This run uses the IHP SG13G2 PDK with a modified .lib file. The gates' delay, capacitance and power values were changed, so the results differ from those of the original IHP SG13G2. The other PDK files (.lef, .gds, wire RC) are unchanged.

**config.mk**
```make
export PLATFORM = ihp-sg13g2
export DESIGN_NAME = regfile_wb_arbiter
export DESIGN_NICKNAME = d
export VERILOG_FILES = /design/src/rtl/regfile_wb_arbiter.sv
export SDC_FILE = /design/constraint.sdc
export NUM_CORES = 1
export LEC_CHECK = 0
export BUFFER_PORTS_ARGS = -buffer_cell sg13g2_buf_2
export CAP_MARGIN = 20
export CORE_MARGIN = 35
export CORE_UTILIZATION = 55
export CTS_BUF_LIST = sg13g2_buf_8
export CTS_CLUSTER_DIAMETER = 100
export DETAILED_ROUTE_END_ITERATION = 8
export LIB_FILES = /design/modified/sg13g2_stdcell_typ_1p20V_25C.lib
export PLACE_DENSITY = 0.88
export SETUP_SLACK_MARGIN = 0.15
export SLEW_MARGIN = 20
export SYNTH_ARGS = -nofsm -noshare
export SYNTH_HDL_FRONTEND = slang
export SYNTH_SLANG_ARGS = --single-unit
```
**constraint.sdc**
```tcl
create_clock -name clk -period 3.4 [get_ports clk]
set_input_delay 0.51 -clock clk [delete_from_list [all_inputs] [get_ports clk]]
set_output_delay 0.51 -clock clk [all_outputs]
set_load 0.1 [all_outputs]
```
**src/rtl/regfile_wb_arbiter.sv**
```systemverilog
`default_nettype none
// ============================================================================
// Module      : regfile_wb_arbiter
// Description : Two-port write-back arbiter for the single register_file
//               write port. Each producer has a one-entry buffer. One write
//               per cycle is granted: an older entry wins when both target
//               the same register, otherwise a round-robin pointer decides.
//               A per-register pending mask exposes in-flight writes.
//               Optional build macro REGFILE_WB_ARB_STATS_EN adds grant and
//               conflict counters.
// Revision    : 1.0 - initial release
// ============================================================================
module regfile_wb_arbiter #(
    parameter int DATA_WIDTH     = 32,
    parameter int REG_ADDR_WIDTH = 5
) (
    input  logic                          clk,
    input  logic                          rst,
    input  logic                          req0_valid,
    output logic                          req0_ready,
    input  logic [REG_ADDR_WIDTH-1:0]     req0_reg,
    input  logic [DATA_WIDTH-1:0]         req0_data,
    input  logic                          req1_valid,
    output logic                          req1_ready,
    input  logic [REG_ADDR_WIDTH-1:0]     req1_reg,
    input  logic [DATA_WIDTH-1:0]         req1_data,
    output logic                          wr_en,
    output logic [REG_ADDR_WIDTH-1:0]     wr_reg,
    output logic [DATA_WIDTH-1:0]         wr_data,
    output logic [2**REG_ADDR_WIDTH-1:0]  pending_mask
`ifdef REGFILE_WB_ARB_STATS_EN
    ,
    output logic [31:0]                   stat_grant0,
    output logic [31:0]                   stat_grant1,
    output logic [31:0]                   stat_conflict
`endif
);

    localparam int                        c_NUM_REGS = 2**REG_ADDR_WIDTH;
    localparam logic [REG_ADDR_WIDTH-1:0] c_REG_ZERO = '0;

    // Buffered entries, age flag (1: buffer 1 holds the older entry) and
    // round-robin pointer (port that wins a different-register conflict).
    logic                      r_buf0_valid;
    logic [REG_ADDR_WIDTH-1:0] r_buf0_reg;
    logic [DATA_WIDTH-1:0]     r_buf0_data;
    logic                      r_buf1_valid;
    logic [REG_ADDR_WIDTH-1:0] r_buf1_reg;
    logic [DATA_WIDTH-1:0]     r_buf1_data;
    logic                      r_buf1_older;
    logic                      r_rr_ptr;

    logic w_grant0;
    logic w_grant1;
    logic w_load0;
    logic w_load1;

    // Grant selection; reset suppresses any grant so nothing commits on a reset edge.
    always_comb begin
        w_grant0 = 1'b0;
        w_grant1 = 1'b0;
        if (!rst) begin
            if (r_buf0_valid && r_buf1_valid) begin
                if (r_buf0_reg == r_buf1_reg) begin
                    w_grant0 = !r_buf1_older;
                    w_grant1 = r_buf1_older;
                end else begin
                    w_grant0 = !r_rr_ptr;
                    w_grant1 = r_rr_ptr;
                end
            end else begin
                w_grant0 = r_buf0_valid;
                w_grant1 = r_buf1_valid;
            end
        end
    end

    assign req0_ready = !r_buf0_valid || w_grant0;
    assign req1_ready = !r_buf1_valid || w_grant1;

    // Writes to x0 are accepted but never enter a buffer.
    assign w_load0 = req0_valid && req0_ready && (req0_reg != c_REG_ZERO);
    assign w_load1 = req1_valid && req1_ready && (req1_reg != c_REG_ZERO);

    // Drive the register file write port from the granted buffer.
    always_comb begin
        wr_en   = 1'b0;
        wr_reg  = '0;
        wr_data = '0;
        if (w_grant0) begin
            wr_en   = 1'b1;
            wr_reg  = r_buf0_reg;
            wr_data = r_buf0_data;
        end else if (w_grant1) begin
            wr_en   = 1'b1;
            wr_reg  = r_buf1_reg;
            wr_data = r_buf1_data;
        end
    end

    // Buffer fill/drain, round-robin pointer and age tracking.
    always_ff @(posedge clk) begin
        if (rst) begin
            r_buf0_valid <= 1'b0;
            r_buf0_reg   <= '0;
            r_buf0_data  <= '0;
            r_buf1_valid <= 1'b0;
            r_buf1_reg   <= '0;
            r_buf1_data  <= '0;
            r_buf1_older <= 1'b0;
            r_rr_ptr     <= 1'b0;
        end else begin
            if (w_load0) begin
                r_buf0_valid <= 1'b1;
                r_buf0_reg   <= req0_reg;
                r_buf0_data  <= req0_data;
            end else if (w_grant0) begin
                r_buf0_valid <= 1'b0;
            end

            if (w_load1) begin
                r_buf1_valid <= 1'b1;
                r_buf1_reg   <= req1_reg;
                r_buf1_data  <= req1_data;
            end else if (w_grant1) begin
                r_buf1_valid <= 1'b0;
            end

            // Pointer moves to the port that lost this grant.
            if (w_grant0 || w_grant1) begin
                r_rr_ptr <= w_grant0;
            end

            // Simultaneous loads make port 0 older; a single load is younger
            // than whatever the other buffer already holds.
            if (w_load0 && w_load1) begin
                r_buf1_older <= 1'b0;
            end else if (w_load0) begin
                r_buf1_older <= 1'b1;
            end else if (w_load1) begin
                r_buf1_older <= 1'b0;
            end
        end
    end

    // Pending mask: one comparator pair per register, x0 tied low.
    for (genvar r = 0; r < c_NUM_REGS; r++) begin : g_mask
        if (r == 0) begin : g_zero
            assign pending_mask[r] = 1'b0;
        end else begin : g_cmp
            assign pending_mask[r] =
                (r_buf0_valid && (r_buf0_reg == REG_ADDR_WIDTH'(r))) ||
                (r_buf1_valid && (r_buf1_reg == REG_ADDR_WIDTH'(r)));
        end
    end

`ifdef REGFILE_WB_ARB_STATS_EN
    // Free-running statistics counters, wrapping at 2^32.
    always_ff @(posedge clk) begin
        if (rst) begin
            stat_grant0   <= 32'd0;
            stat_grant1   <= 32'd0;
            stat_conflict <= 32'd0;
        end else begin
            if (w_grant0) begin
                stat_grant0 <= stat_grant0 + 32'd1;
            end
            if (w_grant1) begin
                stat_grant1 <= stat_grant1 + 32'd1;
            end
            if (r_buf0_valid && r_buf1_valid) begin
                stat_conflict <= stat_conflict + 32'd1;
            end
        end
    end
`endif

endmodule
`default_nettype wire

```
**ihp-sg13g2_excerpts/config.mk**
```make
# Excerpt of ihp-sg13g2/config.mk
# A value set with ?= is a default, which the design's own settings replace.
export DONT_USE_CELLS += \
sg13g2_lgcp_1 \
sg13g2_sighold \
sg13g2_slgcp_1 \
sg13g2_dfrbp_2
export CORE_MARGIN ?= 17.5
export PLACE_DENSITY ?= 0.65
export MIN_ROUTING_LAYER    ?= Metal2
export MAX_ROUTING_LAYER    ?= Metal5
```
**ihp-sg13g2_excerpts/tech.lef**
```lef
# Excerpt of ihp-sg13g2/lef/sg13g2_tech.lef
LAYER Metal1
  TYPE ROUTING ;
  DIRECTION HORIZONTAL ;
  PITCH 0.42 ;
  WIDTH 0.16 ;
END Metal1
LAYER Metal2
  TYPE ROUTING ;
  DIRECTION VERTICAL ;
  PITCH 0.48 ;
  WIDTH 0.20 ;
END Metal2
LAYER Metal3
  TYPE ROUTING ;
  DIRECTION HORIZONTAL ;
  PITCH 0.42 ;
  WIDTH 0.20 ;
END Metal3
LAYER Metal4
  TYPE ROUTING ;
  DIRECTION VERTICAL ;
  PITCH 0.48 ;
  WIDTH 0.20 ;
END Metal4
LAYER Metal5
  TYPE ROUTING ;
  DIRECTION HORIZONTAL ;
  PITCH 0.42 ;
  WIDTH 0.20 ;
END Metal5
# Excerpt of ihp-sg13g2/lef/sg13g2_stdcell.lef
SITE CoreSite
  CLASS CORE ;
  SIZE 0.48 BY 3.78 ;
END CoreSite
```
**ihp-sg13g2_excerpts/setRC.tcl**
```tcl
# Excerpt of ihp-sg13g2/setRC.tcl
# Resistance in kohm and capacitance in pF, per um of wire. Final timing uses extracted values instead.
set_layer_rc -layer Metal2 -resistance 2.53519E-03 -capacitance 1.69121E-04
set_layer_rc -layer Metal3 -resistance 1.54329E-03 -capacitance 1.82832E-04
set_layer_rc -layer Metal4 -resistance 6.31424E-04 -capacitance 1.66454E-04
set_layer_rc -layer Metal5 -resistance 6.84051E-04 -capacitance 8.57431E-05
set_wire_rc -signal -resistance 2.07259E-03 -capacitance 1.73072E-04
set_wire_rc -clock -resistance 2.48603E-03 -capacitance 1.44812E-04
```
**ihp-sg13g2_excerpts/modified/cells.lib**
```liberty
/* modified .lib (not the original values) */
/* An excerpt, not the whole library; the values are the modified ones that the flow read. It holds,
   for a selection of cell families, the type with the most total area after synthesis (run 1). Some
   cells of the worst setup path after synthesis (run 1) are included. Delay tables are given for
   some arcs of that path, cut to the rows and columns near its slews and loads. Where several
   tables fit an arc's edges, the slowest sets its delay; tables that set no delay on this path are
   left out. The other tables are samples, cut to their first index points. Everything else is left
   out. */
/* /design/modified/sg13g2_stdcell_typ_1p20V_25C.lib (modified) */
library (sg13g2_stdcell_typ_1p20V_25C) {
  delay_model : table_lookup;
  capacitive_load_unit (1,pf);
  leakage_power_unit : "1pW";
  time_unit : "1ns";
  voltage_unit : "1V";
  input_threshold_pct_fall : 50;
  input_threshold_pct_rise : 50;
  nom_voltage : 1.2;
  output_threshold_pct_fall : 50;
  output_threshold_pct_rise : 50;
  slew_lower_threshold_pct_fall : 20;
  slew_lower_threshold_pct_rise : 20;
  slew_upper_threshold_pct_fall : 80;
  slew_upper_threshold_pct_rise : 80;
  power_lut_template (POWER_7x7ds1) {
    variable_1 : input_transition_time;
    variable_2 : total_output_net_capacitance;
  }
  lu_table_template (TIMING_DELAY_7x7ds1) {
    variable_1 : input_net_transition;
    variable_2 : total_output_net_capacitance;
  }
  power_lut_template (passive_POWER_7x1ds1) {
    variable_1 : input_transition_time;
  }
  cell (sg13g2_a21oi_1) {
    area : 9.072;
    cell_leakage_power : 203.769;
    pin (Y) {
      direction : "output";
      function : "!((A1*A2)+B1)";
      timing () {
        related_pin : "A2";
        timing_sense : negative_unate;
        timing_type : combinational;
        cell_rise (TIMING_DELAY_7x7ds1) {
          index_1 ("0.0966, 0.174");
          index_2 ("0.0648, 0.108, 0.18");
          values ( \
            "0.578952, 0.89398, 1.41834", \
            "0.615339, 0.930418, 1.45572" \
          );
        }
      }
      internal_power () {
        related_pin : "B1";
        rise_power (POWER_7x7ds1) {
          index_1 ("0.0186, 0.0966, 0.174");
          index_2 ("0.001, 0.0234");
          values ( \
            "0.00189611, 0.00227442", \
            "0.00184585, 0.00206401", \
            "0.00197606, 0.00199928" \
          );
        }
      }
    }
    pin (A1) {
      direction : "input";
      capacitance : 0.00325503;
    }
    pin (A2) {
      direction : "input";
      capacitance : 0.00329345;
    }
    pin (B1) {
      direction : "input";
      capacitance : 0.00310855;
    }
  }
  cell (sg13g2_and3_1) {
    area : 12.7008;
    cell_leakage_power : 239.059;
    pin (X) {
      direction : "output";
      function : "(A*B*C)";
      timing () {
        related_pin : "C";
        timing_sense : positive_unate;
        timing_type : combinational;
        cell_rise (TIMING_DELAY_7x7ds1) {
          index_1 ("0.0966, 0.174, 0.3294");
          index_2 ("0.001, 0.0234, 0.039");
          values ( \
            "0.2112, 0.332818, 0.40323", \
            "0.244446, 0.368397, 0.439213", \
            "0.295168, 0.423899, 0.494715" \
          );
        }
      }
    }
    pin (A) {
      direction : "input";
      capacitance : 0.00311894;
    }
    pin (B) {
      direction : "input";
      capacitance : 0.00309272;
    }
    pin (C) {
      direction : "input";
      capacitance : 0.00310265;
    }
  }
  cell (sg13g2_buf_1) {
    area : 7.2576;
    cell_leakage_power : 189.745;
    pin (X) {
      direction : "output";
      function : "A";
      timing () {
        related_pin : "A";
        timing_sense : positive_unate;
        timing_type : combinational;
        cell_rise (TIMING_DELAY_7x7ds1) {
          index_1 ("0.0186, 0.0966, 0.174");
          index_2 ("0.0234, 0.039, 0.0648");
          values ( \
            "0.138378, 0.190669, 0.276983", \
            "0.179074, 0.23145, 0.317628", \
            "0.204935, 0.257212, 0.343535" \
          );
        }
      }
    }
    pin (A) {
      direction : "input";
      capacitance : 0.00224076;
    }
  }
  cell (sg13g2_dfrbpq_1) {
    area : 48.9888;
    cell_leakage_power : 821.931;
    pin (Q) {
      direction : "output";
      function : "IQ";
      timing () {
        related_pin : "CLK";
        timing_sense : non_unate;
        timing_type : rising_edge;
        cell_rise (TIMING_DELAY_7x7ds1) {
          index_1 ("0.0186, 0.0966");
          index_2 ("0.001, 0.0234, 0.039");
          values ( \
            "0.19539, 0.276945, 0.33109", \
            "0.242354, 0.324627, 0.378918" \
          );
        }
      }
    }
    pin (CLK) {
      direction : "input";
      capacitance : 0.0025758;
      internal_power () {
        rise_power (passive_POWER_7x1ds1) {
          index_1 ("0.0186, 0.0966");
          values ( \
            "0.0132562, 0.0127926" \
          );
        }
      }
    }
    pin (D) {
      direction : "input";
      capacitance : 0.00132025;
    }
    pin (RESET_B) {
      direction : "input";
      capacitance : 0.00473059;
    }
    ff (IQ,IQN) {
      clear : "RESET_B'";
      clocked_on : "CLK";
      next_state : "D";
    }
  }
  cell (sg13g2_inv_1) {
    area : 5.4432;
    cell_leakage_power : 148.688;
    pin (Y) {
      direction : "output";
      function : "!(A)";
      timing () {
        related_pin : "A";
        timing_sense : negative_unate;
        timing_type : combinational;
        cell_rise (TIMING_DELAY_7x7ds1) {
          index_1 ("0.0186, 0.0966, 0.174");
          index_2 ("0.001, 0.0234, 0.039");
          values ( \
            "0.0215929, 0.0891417, 0.134544", \
            "0.0418251, 0.133748, 0.180959", \
            "0.0519323, 0.169082, 0.221799" \
          );
        }
      }
    }
    pin (A) {
      direction : "input";
      capacitance : 0.00275275;
    }
  }
  cell (sg13g2_mux2_1) {
    area : 18.144;
    cell_leakage_power : 312.851;
    pin (X) {
      direction : "output";
      function : "(!S*A0)+(S*A1)";
      timing () {
        related_pin : "S";
        timing_sense : positive_unate;
        timing_type : combinational;
        when : "(!A0 * A1)";
        cell_rise (TIMING_DELAY_7x7ds1) {
          index_1 ("0.0186, 0.0966");
          index_2 ("0.001, 0.0234");
          values ( \
            "0.0946212, 0.175678", \
            "0.132694, 0.214442" \
          );
        }
      }
    }
    pin (A0) {
      direction : "input";
      capacitance : 0.00361472;
    }
    pin (A1) {
      direction : "input";
      capacitance : 0.00374999;
    }
    pin (S) {
      direction : "input";
      capacitance : 0.0065654;
    }
  }
  cell (sg13g2_nand3_1) {
    area : 9.072;
    cell_leakage_power : 109.853;
    pin (Y) {
      direction : "output";
      function : "!(A*B*C)";
      timing () {
        related_pin : "B";
        timing_sense : negative_unate;
        timing_type : combinational;
        cell_fall (TIMING_DELAY_7x7ds1) {
          index_1 ("0.0966, 0.174, 0.3294");
          index_2 ("0.001, 0.0234");
          values ( \
            "0.102298, 0.287754", \
            "0.124404, 0.328448", \
            "0.154209, 0.398" \
          );
        }
      }
      internal_power () {
        related_pin : "C";
        rise_power (POWER_7x7ds1) {
          index_1 ("0.0186, 0.0966");
          index_2 ("0.001, 0.0234");
          values ( \
            "0.00265434, 0.00266779", \
            "0.00241473, 0.00254738" \
          );
        }
      }
    }
    pin (A) {
      direction : "input";
      capacitance : 0.00414687;
    }
    pin (B) {
      direction : "input";
      capacitance : 0.00433367;
    }
    pin (C) {
      direction : "input";
      capacitance : 0.00429;
    }
  }
  cell (sg13g2_nor2b_1) {
    area : 9.072;
    cell_leakage_power : 273.542;
    pin (Y) {
      direction : "output";
      function : "!(A+!B_N)";
      timing () {
        related_pin : "A";
        timing_sense : negative_unate;
        timing_type : combinational;
        cell_rise (TIMING_DELAY_7x7ds1) {
          index_1 ("0.0186, 0.0966");
          index_2 ("0.001, 0.0234");
          values ( \
            "0.0395606, 0.188259", \
            "0.0652446, 0.227763" \
          );
        }
      }
    }
    pin (A) {
      direction : "input";
      capacitance : 0.00368358;
    }
    pin (B_N) {
      direction : "input";
      capacitance : 0.00285507;
    }
  }
  cell (sg13g2_o21ai_1) {
    area : 9.072;
    cell_leakage_power : 198.825;
    pin (Y) {
      direction : "output";
      function : "!((A1+A2)*B1)";
      timing () {
        related_pin : "A1";
        timing_sense : negative_unate;
        timing_type : combinational;
        cell_rise (TIMING_DELAY_7x7ds1) {
          index_1 ("0.0186, 0.0966, 0.174");
          index_2 ("0.001, 0.0234");
          values ( \
            "0.090236, 0.301896", \
            "0.12872, 0.345643", \
            "0.153743, 0.383083" \
          );
        }
      }
    }
    pin (A1) {
      direction : "input";
      capacitance : 0.00472017;
    }
    pin (A2) {
      direction : "input";
      capacitance : 0.00467684;
    }
    pin (B1) {
      direction : "input";
      capacitance : 0.00449348;
    }
  }
  cell (sg13g2_or4_1) {
    area : 14.5152;
    cell_leakage_power : 142.725;
    pin (X) {
      direction : "output";
      function : "(A+B+C+D)";
      timing () {
        related_pin : "A";
        timing_sense : positive_unate;
        timing_type : combinational;
        cell_rise (TIMING_DELAY_7x7ds1) {
          index_1 ("0.0186, 0.0966, 0.174");
          index_2 ("0.001, 0.0234, 0.039");
          values ( \
            "0.0722785, 0.146794, 0.194072", \
            "0.118374, 0.192726, 0.24002", \
            "0.150227, 0.225901, 0.273022" \
          );
        }
      }
    }
    pin (A) {
      direction : "input";
      capacitance : 0.00243258;
    }
    pin (B) {
      direction : "input";
      capacitance : 0.00234732;
    }
    pin (C) {
      direction : "input";
      capacitance : 0.00231653;
    }
    pin (D) {
      direction : "input";
      capacitance : 0.00223935;
    }
  }
  cell (sg13g2_tiehi) {
    area : 7.2576;
    cell_leakage_power : 106.261;
    pin (L_HI) {
      direction : "output";
      function : "1";
    }
  }
  cell (sg13g2_xnor2_1) {
    area : 14.5152;
    cell_leakage_power : 372.005;
    pin (Y) {
      direction : "output";
      function : "!(A^B)";
      timing () {
        related_pin : "B";
        timing_sense : non_unate;
        timing_type : combinational;
        cell_rise (TIMING_DELAY_7x7ds1) {
          index_1 ("0.0186, 0.0966");
          index_2 ("0.001, 0.0234, 0.039");
          values ( \
            "0.0509112, 0.194627, 0.291852", \
            "0.0814742, 0.233521, 0.331059" \
          );
        }
      }
    }
    pin (A) {
      direction : "input";
      capacitance : 0.00562179;
    }
    pin (B) {
      direction : "input";
      capacitance : 0.00508831;
    }
  }
}
```
(results with the modified .lib)
* Word level (Yosys, flattened, before mapping)
Index checks and enable logic that the tools add are counted.
** Storage, ports and cells
- Output and inout port bits :: 72
- Word-level logic and storage cells :: 201
- Input port bits :: 78
- Bits in registers :: 78
** Operators by class
- Multiplexer cells :: 18
- Eq/ne operators :: 63
- Reductions and logical operators :: 112
** Operators with widths (number)
- 5-bit equality test, second input constant :: 32
- 5-bit by 4-bit equality test with 1-bit output, second input constant :: 16
- 1-bit logical AND :: 68
- 32-bit 2-to-1 mux :: 2
- 5-bit by 3-bit equality test with 1-bit output, second input constant :: 8
- 1-bit logical OR :: 34
- 5-bit by 2-bit equality test with 1-bit output, second input constant :: 4
- 1-bit 2-to-1 mux :: 14
- 5-bit by 1-bit equality test with 1-bit output, second input constant :: 2
- 5-bit 2-to-1 mux :: 2
- 5-bit nonzero test :: 2
- 2-bit nonzero test :: 3
- 5-bit equality test :: 1
- 1-bit zero test :: 4
- 2-bit OR reduction :: 1

* Longest topological paths before layout
Gate-level depths: netlist (run 1).
- Depth in word-level cells :: 9
- Depth in mapped cells :: 10
- Mapped depth without buffers :: 5

* Worst setup path before layout (run 1)
OpenSTA, ideal clock, no wires.
- Kind :: register to output
- From :: register r_buf0_reg[1]
- To :: output port wr_data[10]
- Cell stages (with the launch flop) :: 10
- Buffers on the path :: 4
- Required time :: 2890 ps
- Slack :: 527 ps
- Data arrival time :: 2363 ps
- Cells stage by stage :: dfrbpq_1 -> buf_2 -> xnor2_1 -> and3_1 -> buf_2 -> mux2_1 -> buf_2 -> buf_1 -> nand3_1 -> a21oi_1
** On the way
- Cells in the longest elaborated chain, start to end :: 6
- Elaborated cells between the ends (all ways) :: 9
- Classes of those cells :: eq/ne (1); mux (8)
** RTL lines
- start: declaration :: line 45 : logic [REG_ADDR_WIDTH-1:0] r_buf0_reg;
- start signal: assignment :: line 115 : r_buf0_reg <= req0_reg;
- 5-bit equality test * :: line 64 : if (r_buf0_reg == r_buf1_reg) begin
- 1-bit 2-to-1 mux :: line 64
- 1-bit 2-to-1 mux :: line 63 : if (r_buf0_valid && r_buf1_valid) begin
- 1-bit 2-to-1 mux :: line 62 : if (!rst) begin
- 32-bit 2-to-1 mux :: line 94 : end else if (w_grant1) begin
- 32-bit 2-to-1 mux * :: line 90 : if (w_grant0) begin
- end: declaration :: line 29 : output logic [DATA_WIDTH-1:0] wr_data,
Every way passes the cells marked *; elsewhere a longest branch is shown, timed or not.

* Final worst setup path (run 1)
- From :: register r_buf0_reg[1]
- To :: output port wr_data[25]
Same word-level chain as after synthesis.

* Cells and area after synthesis (run 1), for the excerpt's cell types
** Instances and area
- dfrbpq_1 :: number 78, area 3821.1 µm²
- nand3_1 :: number 122, area 1106.8 µm²
- a21oi_1 :: number 83, area 753.0 µm²
- mux2_1 :: number 41, area 743.9 µm²
- nor2b_1 :: number 82, area 743.9 µm²
- o21ai_1 :: number 75, area 680.4 µm²
- buf_1 :: number 51, area 370.1 µm²
- and3_1 :: number 6, area 76.2 µm²
- xnor2_1 :: number 5, area 72.6 µm²
- inv_1 :: number 6, area 32.7 µm²
- or4_1 :: number 2, area 29.0 µm²
- tiehi :: number 1, area 7.3 µm²
- other types (17) :: number 88, area 910.8 µm²
- total :: number 640, area 9347.8 µm²

* Slew, load and delay along the worst setup path after synthesis (run 1)
OpenSTA, ideal clock, no wires.
** Launch
- Kind :: register to output
- Launch clock arrival :: 0.0000 ns
** Arcs
- dfrbpq_1 :: pins CLK -> Q, edges rise -> rise, input slew 0.0000 ns, fanout 1, load 0.0026 pF, arc delay 0.1901 ns
- buf_2 :: pins A -> X, edges rise -> rise, input slew 0.0293 ns, fanout 8, load 0.0316 pF, arc delay 0.1298 ns
- xnor2_1 :: pins B -> Y, edges rise -> rise, input slew 0.0897 ns, fanout 3, load 0.0108 pF, arc delay 0.1450 ns
- and3_1 :: pins C -> X, edges rise -> rise, input slew 0.1358 ns, fanout 1, load 0.0026 pF, arc delay 0.2370 ns
- buf_2 :: pins A -> X, edges rise -> rise, input slew 0.0538 ns, fanout 4, load 0.0265 pF, arc delay 0.1347 ns
- mux2_1 :: pins S -> X, edges rise -> rise, input slew 0.0785 ns, fanout 1, load 0.0026 pF, arc delay 0.1298 ns
- buf_2 :: pins A -> X, edges rise -> rise, input slew 0.0394 ns, fanout 10, load 0.0382 pF, arc delay 0.1479 ns
- buf_1 :: pins A -> X, edges rise -> rise, input slew 0.1052 ns, fanout 10, load 0.0448 pF, arc delay 0.2539 ns
- nand3_1 :: pins B -> Y, edges rise -> fall, input slew 0.2285 ns, fanout 1, load 0.0032 pF, arc delay 0.1567 ns
- a21oi_1 :: pins A2 -> Y, edges fall -> rise, input slew 0.1010 ns, fanout 1, load 0.1000 pF, arc delay 0.8377 ns
** At the end point
- Data arrival time :: 2.3627 ns
- Required time :: 2.8900 ns
- Slack :: 0.5273 ns

(results with the modified .lib)
==> flow_summary.toml, run 1 <==
[timing]
hold_violations = 0
final-setup-viol-count = 0
tightest_slew_ps = 635.1
timing.hold.ws_ps = 426.1
worst_slack_ps = 329.8
fmax_ghz = 0.3257
slew_violations = 0
fin_crit_sh = 0.9030
drv_fanout = 1
finalCriticalPeriod_ps = 3070
slew_headroom = 0.7467
fin_tns_setup_ps = 0
rsz0062_at_grt = "true"
worst_clock_skew_ps = 6.904

[drt]
viasPerCell = 6.172
wl_mm = 25.60
metal2Wirelength_mm = 13.41
ant_nets = 0
wl_metal3_mm = 10.72
route.vias.total = 5536
route.metal4.wl_mm = 1.467
wl_per_cell_um = 28.54
drtIter0Drc = 387
drt_first_pass_iters = 4
drc = 0

[yosys]
synth_top_flop_cell = "dfrbpq_1"
synth_top_area_cell = "dfrbpq_1"
syn_inst = 640
synth_most_common_cell = "nand3_1"
synthTopCellsByArea = "dfrbpq_1, nand3_1, a21oi_1, mux2_1, nor2b_1"
synth-seq-cells = 78
syn-mean-instance-area_um2 = 14.61
yosysSeqAreaShare = 0.4088
synth_commonest_cells = "nand3_1, a21oi_1, nor2b_1"
yosysWarnings = 1
netlist_area_um2 = 9348
yosys.area.top_type_share = 0.4088
synth_cell_types = 29

[floorplan]
ioPinCount = 150
n_tap_cell = 0
die_w_um = 200.4
die_y_um = 200.4
dieArea_um2 = 40150
core_area_um2 = 16230
initial_core_util = 0.5761
row_count = 33

[finish]
finalNetCount = 975
fillerInstances = 809
drive_gt1_frac = 0.2007
diodes = 0
top_regs = "r_buf0_data x32, r_buf1_data x32"
post-route-util = 0.7145
area_delta_synth_final_pct = 24.03

[critical_path]
cp_max_fo = 8
crit_type = "reg -> out"
critPathSlowestCell = "and3_2"
required_ps = 2890
arrival_ps = 2560
worst_path_largest_cell_delay_ps = 400
crit_buf_inv = 3
cp-end-kind = "primary output"
cp_cell_sequence = "xnor2_1, and3_2, mux2_2, buf_2, buf_2, nand3_1, a21oi_1, buf_2"
critical-path-top-delay-family = "buffers and inverters"
cp-start-kind = "flop"
critPathMostFrequentCell = "buf_2"

[placed_design]
port-buffer-count = 148
dp_slack_ps = 503.4
hpwl_mm = 21.19
gp_congestion = 0.5790

[global_route]
grt_max_degree = 17
grt_first_pass_wirelength_mm = 37.50
grt_usage = 0.08330
grt.overflow.total = 0
antenna_found_initial = 0
first_global_vias = 5290

[cts]
cts_sinks = 78
cts_tree = "done"
cts_buffers = 17
htreeDepth = 4
clock-root-buffer = "buf_8"
clk_pin_slew_ps = 30
cts_buffer_depth = 2
clk_latency_ps = 280

[run_status]
status = "finished with violations"
failed_checks = "max-fanout violations"

[run]
cap_viol_max_count = 0

[min_path]
hold_path_class = "reg -> reg"

[pwr]
p_per_area_nw_per_um2 = 216.3
ir_drop_uv = 3787
p_leak_nw = 621.5
==> tightest hold or removal path: cells and delay by family (launching register included) <==
| kind | cells | cell delay [ps] |
|---|---|---|
| compound gates | 2 | 140 |
| flops | 1 | 240 |
==> path summary, 6_finish.rpt <==
check	slack (ps)	cells past startpoint	startpoint	to
worst max register to register	660	9	r_buf0_reg[4]	r_buf0_data[5]
worst min-delay path	430	2	r_buf1_data[15]	r_buf1_data[15]
worst max-delay path	330	8	r_buf0_reg[1]	wr_data[25]
worst min register to register	430	2	r_buf1_data[15]	r_buf1_data[15]
==> metrics by stage <==
step,total power [mW],std cells,cell area (um2)
finish,2.508,897,11590
global route,2.585,897,11590
CTS,2.507,890,11530
detailed placement,2.019,871,11120
global placement,2.005,871,11120
floorplan,1.933,717,9907
==> layout by cell type, fill, tap and decap left out, types with 2 or more instances in the layout <==
master,n
xnor2_1,5
inv_1,8
nand4_1,4
buf_1,75
buf_8,17
and4_1,2
dfrbpq_1,78
a21o_1,3
nor2_1,9
or4_1,2
o21ai_1,75
buf_2,159
and3_1,5
nor2b_1,82
a21oi_1,83
nand2b_1,9
nand3_1,122
mux2_1,40
tiehi,78
nand2_1,31
==> final cells by class <==
class                      count  area (um2)  share of cell area
tie                           79       573.4             0.04945
inverter                       6       32.66            0.002817
sequential                    78        3821              0.3296
timing repair buffer         235        2001              0.1726
clock buffer                  17       401.0             0.03459
multi-input combinational    480        4754              0.4100
clock inverter                 2       10.89           0.0009390
==> logic make-up after synthesis <==
| logic type | count (synthesis) | share of synthesized area |
|---|---|---|
| AOI/OAI and AO/OA | 163 | 0.1601 |
| buffers and inverters | 80 | 0.08133 |
| other | 2 | 0.001553 |
| xor gates and xnor gates | 5 | 0.007764 |
| and+or+nand+nor | 271 | 0.2609 |
| DFF | 78 | 0.4088 |
| muxes | 41 | 0.07958 |
==> power breakdown <==
group / internal [mW] / switching, mW
Combinational: 0.122 / 0.271
Sequential: 1.59 / 0.0381
Clock: 0.262 / 0.229
Total: 1.97 / 0.538
==> metal layers <==
layer,vias up,GRT usage,share of wire
Metal5,-,0,0
Metal4,0,0.003299,0.057
Metal3,255,0.1227,0.42
Metal2,2561,0.2176,0.52
Metal1,2720,-,-
==> what timing repair did <==
action | CTS | global route
resized for setup | 0 | 4
hold buffers | 0 | 0
endpoints found under the setup margin | 0 | 34
setup buffers | 0 | 7
No activity file was read; power rests on OpenSTA's default activity.
==> run 2, diff against run 1 <==
--- a/config.mk
+++ b/config.mk
@@ -5,6 +5,7 @@
 export SDC_FILE = /design/constraint.sdc
 export NUM_CORES = 1
 export LEC_CHECK = 0
+export ABC_AREA = 1
 export BUFFER_PORTS_ARGS = -buffer_cell sg13g2_buf_2
 export CAP_MARGIN = 20
 export CORE_MARGIN = 35
@@ -13,7 +14,7 @@
 export CTS_CLUSTER_DIAMETER = 100
 export DETAILED_ROUTE_END_ITERATION = 8
 export LIB_FILES = /design/modified/sg13g2_stdcell_typ_1p20V_25C.lib
-export PLACE_DENSITY = 0.88
+export PLACE_DENSITY = 0.9
 export SETUP_SLACK_MARGIN = 0.15
 export SLEW_MARGIN = 20
 export SYNTH_ARGS = -nofsm -noshare
(results with the modified .lib)
==> run 2 against run 1 <==
  * The flow still finishes with violations (max-fanout violations)
  * Fmax shrank 0.17%
  * First-iteration DRC count grew 23%
  * Register-to-register slack lost 40 ps
  * Non-clock buffer count shrank 21
  * Clock power shrank 0.8%
  * Clock-buffer cell count is the same
  * Sequential share of layout area grew 3.3 points
  * Power shrank 0.18%
  * Sequential cell count is the same
  * Hold slack lost 35 ps
  * Critical path type unchanged
  * Largest power group unchanged
==> flow_summary.toml, run 2 <==
[placed_design]
gp_congestion = 0.5957
hpwl_mm = 19.76
port-buffer-count = 148
dpl_cell_area_um2 = 10120
place_inst = 818

[yosys]
syn-mean-instance-area_um2 = 14.38
netlist_area_um2 = 8341
synth_top_area_cell = "dfrbpq_1"
synth_top_flop_cell = "dfrbpq_1"
yosysWarnings = 1
synthTopCellsByArea = "dfrbpq_1, nor3_1, nor2_1, a22oi_1, inv_1"
syn_inst = 580
synth_most_common_cell = "nor3_1"
yosys.area.top_type_share = 0.4582
synth-seq-cells = 78
synth_cell_types = 23
synth_commonest_cells = "nor3_1, dfrbpq_1, nor2_1"
yosysSeqAreaShare = 0.4582

[drt]
wl_mm = 23.98
wl_per_cell_um = 28.65
route.vias.total = 5011
drc = 0
ant_nets = 0
drtIter0Drc = 475
viasPerCell = 5.987
drt_first_pass_iters = 5

[finish]
drive_gt1_frac = 0.2330
final_common_cell = "nor3_1"
diodes = 0
post-route-util = 0.7316
finalNetCount = 915
design_area_um2 = 10530
top_regs = "r_buf0_data x32, r_buf1_data x32"
final_cells = 837
area_delta_synth_final_pct = 26.30
final_cell_mix = "nor3_1, buf_2, dfrbpq_1, tiehi, nor2_1"

[pwr]
clock_power_share = 0.195
swShare = 0.2250
ir_drop_uv = 3575
p_per_area_nw_per_um2 = 237.7
p_seq_frac = 0.653
combPwrFrac = 0.152
intPower_mw = 1.940
p_leak_nw = 545.1
netSwitchingPower_mw = 0.5634

[floorplan]
dieArea_um2 = 37310
die_y_um = 193.1
die_w_um = 193.1
core_area_um2 = 14400
n_tap_cell = 0
initial_core_util = 0.5793
ioPinCount = 150
row_count = 31

[global_route]
grt_first_pass_wirelength_mm = 35.14
grt_max_degree = 17
first_global_vias = 4784
grt_usage = 0.08395
antenna_found_initial = 0
grt.overflow.total = 0

[cts]
clk_pin_slew_ps = 30
cts_buffers = 17
cts_buffer_depth = 2
cts_sinks = 78
clock-root-buffer = "buf_8"
htreeDepth = 4
cts_tree = "done"
cts_setup_buffers = 0
cts_resized = 0
clk_latency_ps = 280
cts-hold-fix-buffers = 0

[timing]
slew_headroom = 0.7682
fmax_ghz = 0.3252
finalCriticalPeriod_ps = 3075
hold_violations = 0
final-setup-viol-count = 0
drv_fanout = 1
tightest_slew_ps = 581.2
fin_tns_setup_ps = 0
rsz0062_at_grt = "false"
fin_crit_sh = 0.9045
slew_violations = 0
worst_clock_skew_ps = 2.957

[critical_path]
reg2reg_depth = 12
required_ps = 2890
crit_type = "reg -> out"
cp-start-kind = "flop"
cp-end-kind = "primary output"
arrival_ps = 2570
cp_max_fo = 8

[min_path]
hold_path_class = "reg -> reg"
hold_depth = 2

[run]
cap_viol_max_count = 0

[run_status]
failed_checks = "max-fanout violations"
status = "finished with violations"
run 2: cell count changes in the layout (fill, tap and decap cells not counted), sizes merged, moves of 41 or more:
| cell | previous run | this run |
|---|---|---|
| mux2 | 41 | 0 |
| nand3 | 122 | 25 |
| a21oi | 83 | 3 |
| inv | 8 | 58 |
| nor3 | 1 | 155 |
| o21ai | 75 | 32 |
| nor2 | 9 | 99 |
| nor2b | 82 | 6 |
run 2: worst paths after layout:
check | end | slack (ps) | from
setup reg to reg | r_buf0_data[25] | 620 | r_buf0_reg[3]
hold / removal | r_buf0_data[22] | 390 | r_buf0_data[22]
hold reg to reg | r_buf0_data[22] | 390 | r_buf0_data[22]
setup / recovery | wr_data[14] | 320 | r_buf0_reg[3]
run 2: logic make-up after synthesis:
family | after synthesis | synth area share
other | 2 | 0.001741
buffers and inverters | 109 | 0.1129
AND/OR/NAND/NOR | 315 | 0.3340
flip-flops | 78 | 0.4582
XOR/XNOR | 4 | 0.006962
AO/OA/AOI/OAI | 72 | 0.08621
run 2: metal layers:
layer	vias to the layer above	GRT usage	wire length, um
Metal2	2255	0.2213	12280
Metal3	290	0.1245	10110
Metal5	-	0	10
Metal1	2464	-	-
Metal4	2	0.0002359	1574
run 2: area by class of cell:
class | count | area, um2
fill | 690 | 3865
sequential | 78 | 3821
multi-input combinational | 391 | 3563
timing repair buffer | 214 | 1860
tie | 79 | 573.4
clock buffer | 17 | 401.0
inverter | 56 | 304.8
clock inverter | 2 | 10.89
run 2: through the flow:
step	total power, mW	setup WS, ps	hold slack [ps]
after floorplan	1.926	846.9	359.5
after global placement	2.006	844.3	369.6
after detailed placement	2.023	596.9	379.5
after CTS	2.504	297.4	392.9
after global routing	2.578	165.3	410.3
final	2.504	324.6	391.2
run 2: power by group through the flow:
stage | registers, mW | clock network [mW] | logic, mW
floorplan | 1.63 | 0 | 0.294
global placement | 1.65 | 0 | 0.360
detailed placement | 1.65 | 0 | 0.374
CTS | 1.63 | 0.493 | 0.377
global route | 1.64 | 0.526 | 0.414
finish | 1.64 | 0.487 | 0.381
run 2: critical path, stage by stage, from the launching register on:
cell	delay (ps)
dfrbpq_1	330
xnor2_1	150
nand3_1	250
nor3_1	250
nor3_2	100
nor2b_2	90
buf_1	230
buf_1	180
buf_1	220
a22oi_1	160
inv_1	60
buf_2	270
==> run 3, diff against run 2 <==
--- a/config.mk
+++ b/config.mk
@@ -6,15 +6,15 @@
 export NUM_CORES = 1
 export LEC_CHECK = 0
 export ABC_AREA = 1
-export BUFFER_PORTS_ARGS = -buffer_cell sg13g2_buf_2
 export CAP_MARGIN = 20
 export CORE_MARGIN = 35
-export CORE_UTILIZATION = 55
+export CORE_UTILIZATION = 40
 export CTS_BUF_LIST = sg13g2_buf_8
 export CTS_CLUSTER_DIAMETER = 100
 export DETAILED_ROUTE_END_ITERATION = 8
+export DONT_BUFFER_PORTS = 1
 export LIB_FILES = /design/modified/sg13g2_stdcell_typ_1p20V_25C.lib
-export PLACE_DENSITY = 0.9
+export PLACE_DENSITY = 0.61
 export SETUP_SLACK_MARGIN = 0.15
 export SLEW_MARGIN = 20
 export SYNTH_ARGS = -nofsm -noshare
(results with the modified .lib)
==> run 3 against run 2 <==
  * The flow still finishes with violations (max-fanout violations)
  * Hold slack lost 77 ps
  * First-iteration DRC count shrank 31%
  * Sequential share of layout area grew 3.4 points
  * Critical path depth shrank 1
  * Clock power grew 1%
  * Design area shrank 8.5%
  * Combinational power shrank 12%
  * Critical path type unchanged
==> flow_summary.toml, run 3 (synthesis gave the netlist of run 2 again) <==
[placed_design]
port-buffer-count = 0
hpwl_mm = 18.84
gp_congestion = 0.5636

[critical_path]
critical-path-top-delay-family = "buffers and inverters"
cp_max_fo = 8
arrival_ps = 2540
cp-end-kind = "primary output"
required_ps = 2890
crit_type = "reg -> out"
reg2reg_depth = 12
cp-start-kind = "flop"
worst_path_largest_cell_delay_ps = 310
crit_buf_inv = 4
cp_cell_sequence = "xnor2_1, nand3_1, nor3_1, nor3_2, nor2b_2, buf_1, buf_1, a22oi_1, inv_1, buf_4"
critPathSlowestCell = "dfrbpq_1"
worstSetupPathDepth = 10
critPathMostFrequentCell = "buf_1"

[pwr]
p_leak_nw = 1255
fin_total_pwr_mw = 2.461
ir_drop_uv = 3254
p_per_area_nw_per_um2 = 255.1

[drt]
ant_nets = 0
drc = 0
drt_first_pass_iters = 4
route.metal4.wl_um = 867
viasPerCell = 6.154
wl_mm = 22.89
drtIter0Drc = 326
route.vias.total = 4505
wl_per_cell_um = 31.27
wl_metal3_mm = 10.17
metal2Wirelength_mm = 11.85

[timing]
worst_clock_skew_ps = 6.135
tightest_slew_ps = 776.2
slew_violations = 0
drv_fanout = 1
fin_tns_setup_ps = 0
fin_crit_sh = 0.8970
finalCriticalPeriod_ps = 3050
final-setup-viol-count = 0
slew_headroom = 0.6904
hold_violations = 0
fmax_ghz = 0.3279
rsz0062_at_grt = "false"
timing.hold.ws_ps = 313.9

[cts]
clk_pin_slew_ps = 30
cts_resized = 0
cts_setup_buffers = 0
htreeDepth = 4
cts_buffers = 17
cts_buffer_depth = 2
clock-root-buffer = "buf_8"
clk_latency_ps = 280
cts_tree = "done"
cts_sinks = 78
cts-hold-fix-buffers = 0

[finish]
multi_input_area_um2 = 3563
finalNetCount = 810
final_cell_mix = "nor3_1, buf_1, dfrbpq_1, tiehi, nor2_1"
area_delta_synth_final_pct = 15.62
ff_latch_area_um2 = 3821
final_common_cell = "nor3_1"
diodes = 0
fillerInstances = 1250
post-route-util = 0.4788
top_regs = "r_buf0_data x32, r_buf1_data x32"
drive_gt1_frac = 0.1011

[floorplan]
row_count = 37
die_w_um = 214.4
ioPinCount = 150
core_area_um2 = 20140
n_tap_cell = 0
initial_core_util = 0.4141
dieArea_um2 = 45970
die_y_um = 214.4

[global_route]
grt_first_pass_wirelength_mm = 32.85
grt.overflow.total = 0
grt_usage = 0.06544
grt_max_degree = 82
antenna_found_initial = 0
first_global_vias = 4455

[run_status]
failed_checks = "max-fanout violations"
status = "finished with violations"

[min_path]
hold_depth = 1
hold_path_class = "in -> reg"

[run]
cap_viol_max_count = 0
run 3: cell types whose count changed in the layout (fill, tap and decap cells not counted):
cell | previous run | this run
buf_2 | 148 | 8
buf_4 | 0 | 18
buf_1 | 65 | 81
buf_8 | 17 | 19
buf_16 | 1 | 0
run 3: stage by stage:
stage          worst slack, ps  area, um2  instances
2_1_floorplan            846.9       8900        657
3_3_place_gp             766.2       9232        713
3_5_place_dp             666.0       9232        713
4_1_cts                  339.6       9644        732
5_1_grt                  178.8       9644        732
6_report                 350.0       9644        732
run 3: layer usage:
| metal | track usage | share of wire |
|---|---|---|
| Metal5 | 0 | 0 |
| Metal2 | 0.1648 | 0.52 |
| Metal3 | 0.1022 | 0.44 |
| Metal4 | 0.001332 | 0.038 |
run 3: path summary, 6_finish.rpt:
check / startpoint / end / slack (ps)
setup reg to reg: r_buf1_reg[0] / r_buf0_data[9] / 770
hold / removal: rst / r_buf1_data[11] / 310
setup / recovery: r_buf1_reg[0] / wr_data[18] / 350
hold reg to reg: r_buf0_data[26] / r_buf0_data[26] / 390
run 3: final cells by class:
| cell class | instances | area share |
|---|---|---|
| clock buffers | 17 | 0.04158 |
| clock inverters | 2 | 0.001129 |
| inverters | 56 | 0.03161 |
| multi-input cells | 391 | 0.3695 |
| flip-flops and latches | 78 | 0.3962 |
| tie cells | 79 | 0.05945 |
| repair buffers | 109 | 0.1005 |
run 3: where the power goes:
group | internal (mW) | switching (mW)
clock | 0.263 | 0.229
sequential | 1.60 | 0.0368
combinational | 0.0629 | 0.272
total | 1.92 | 0.538
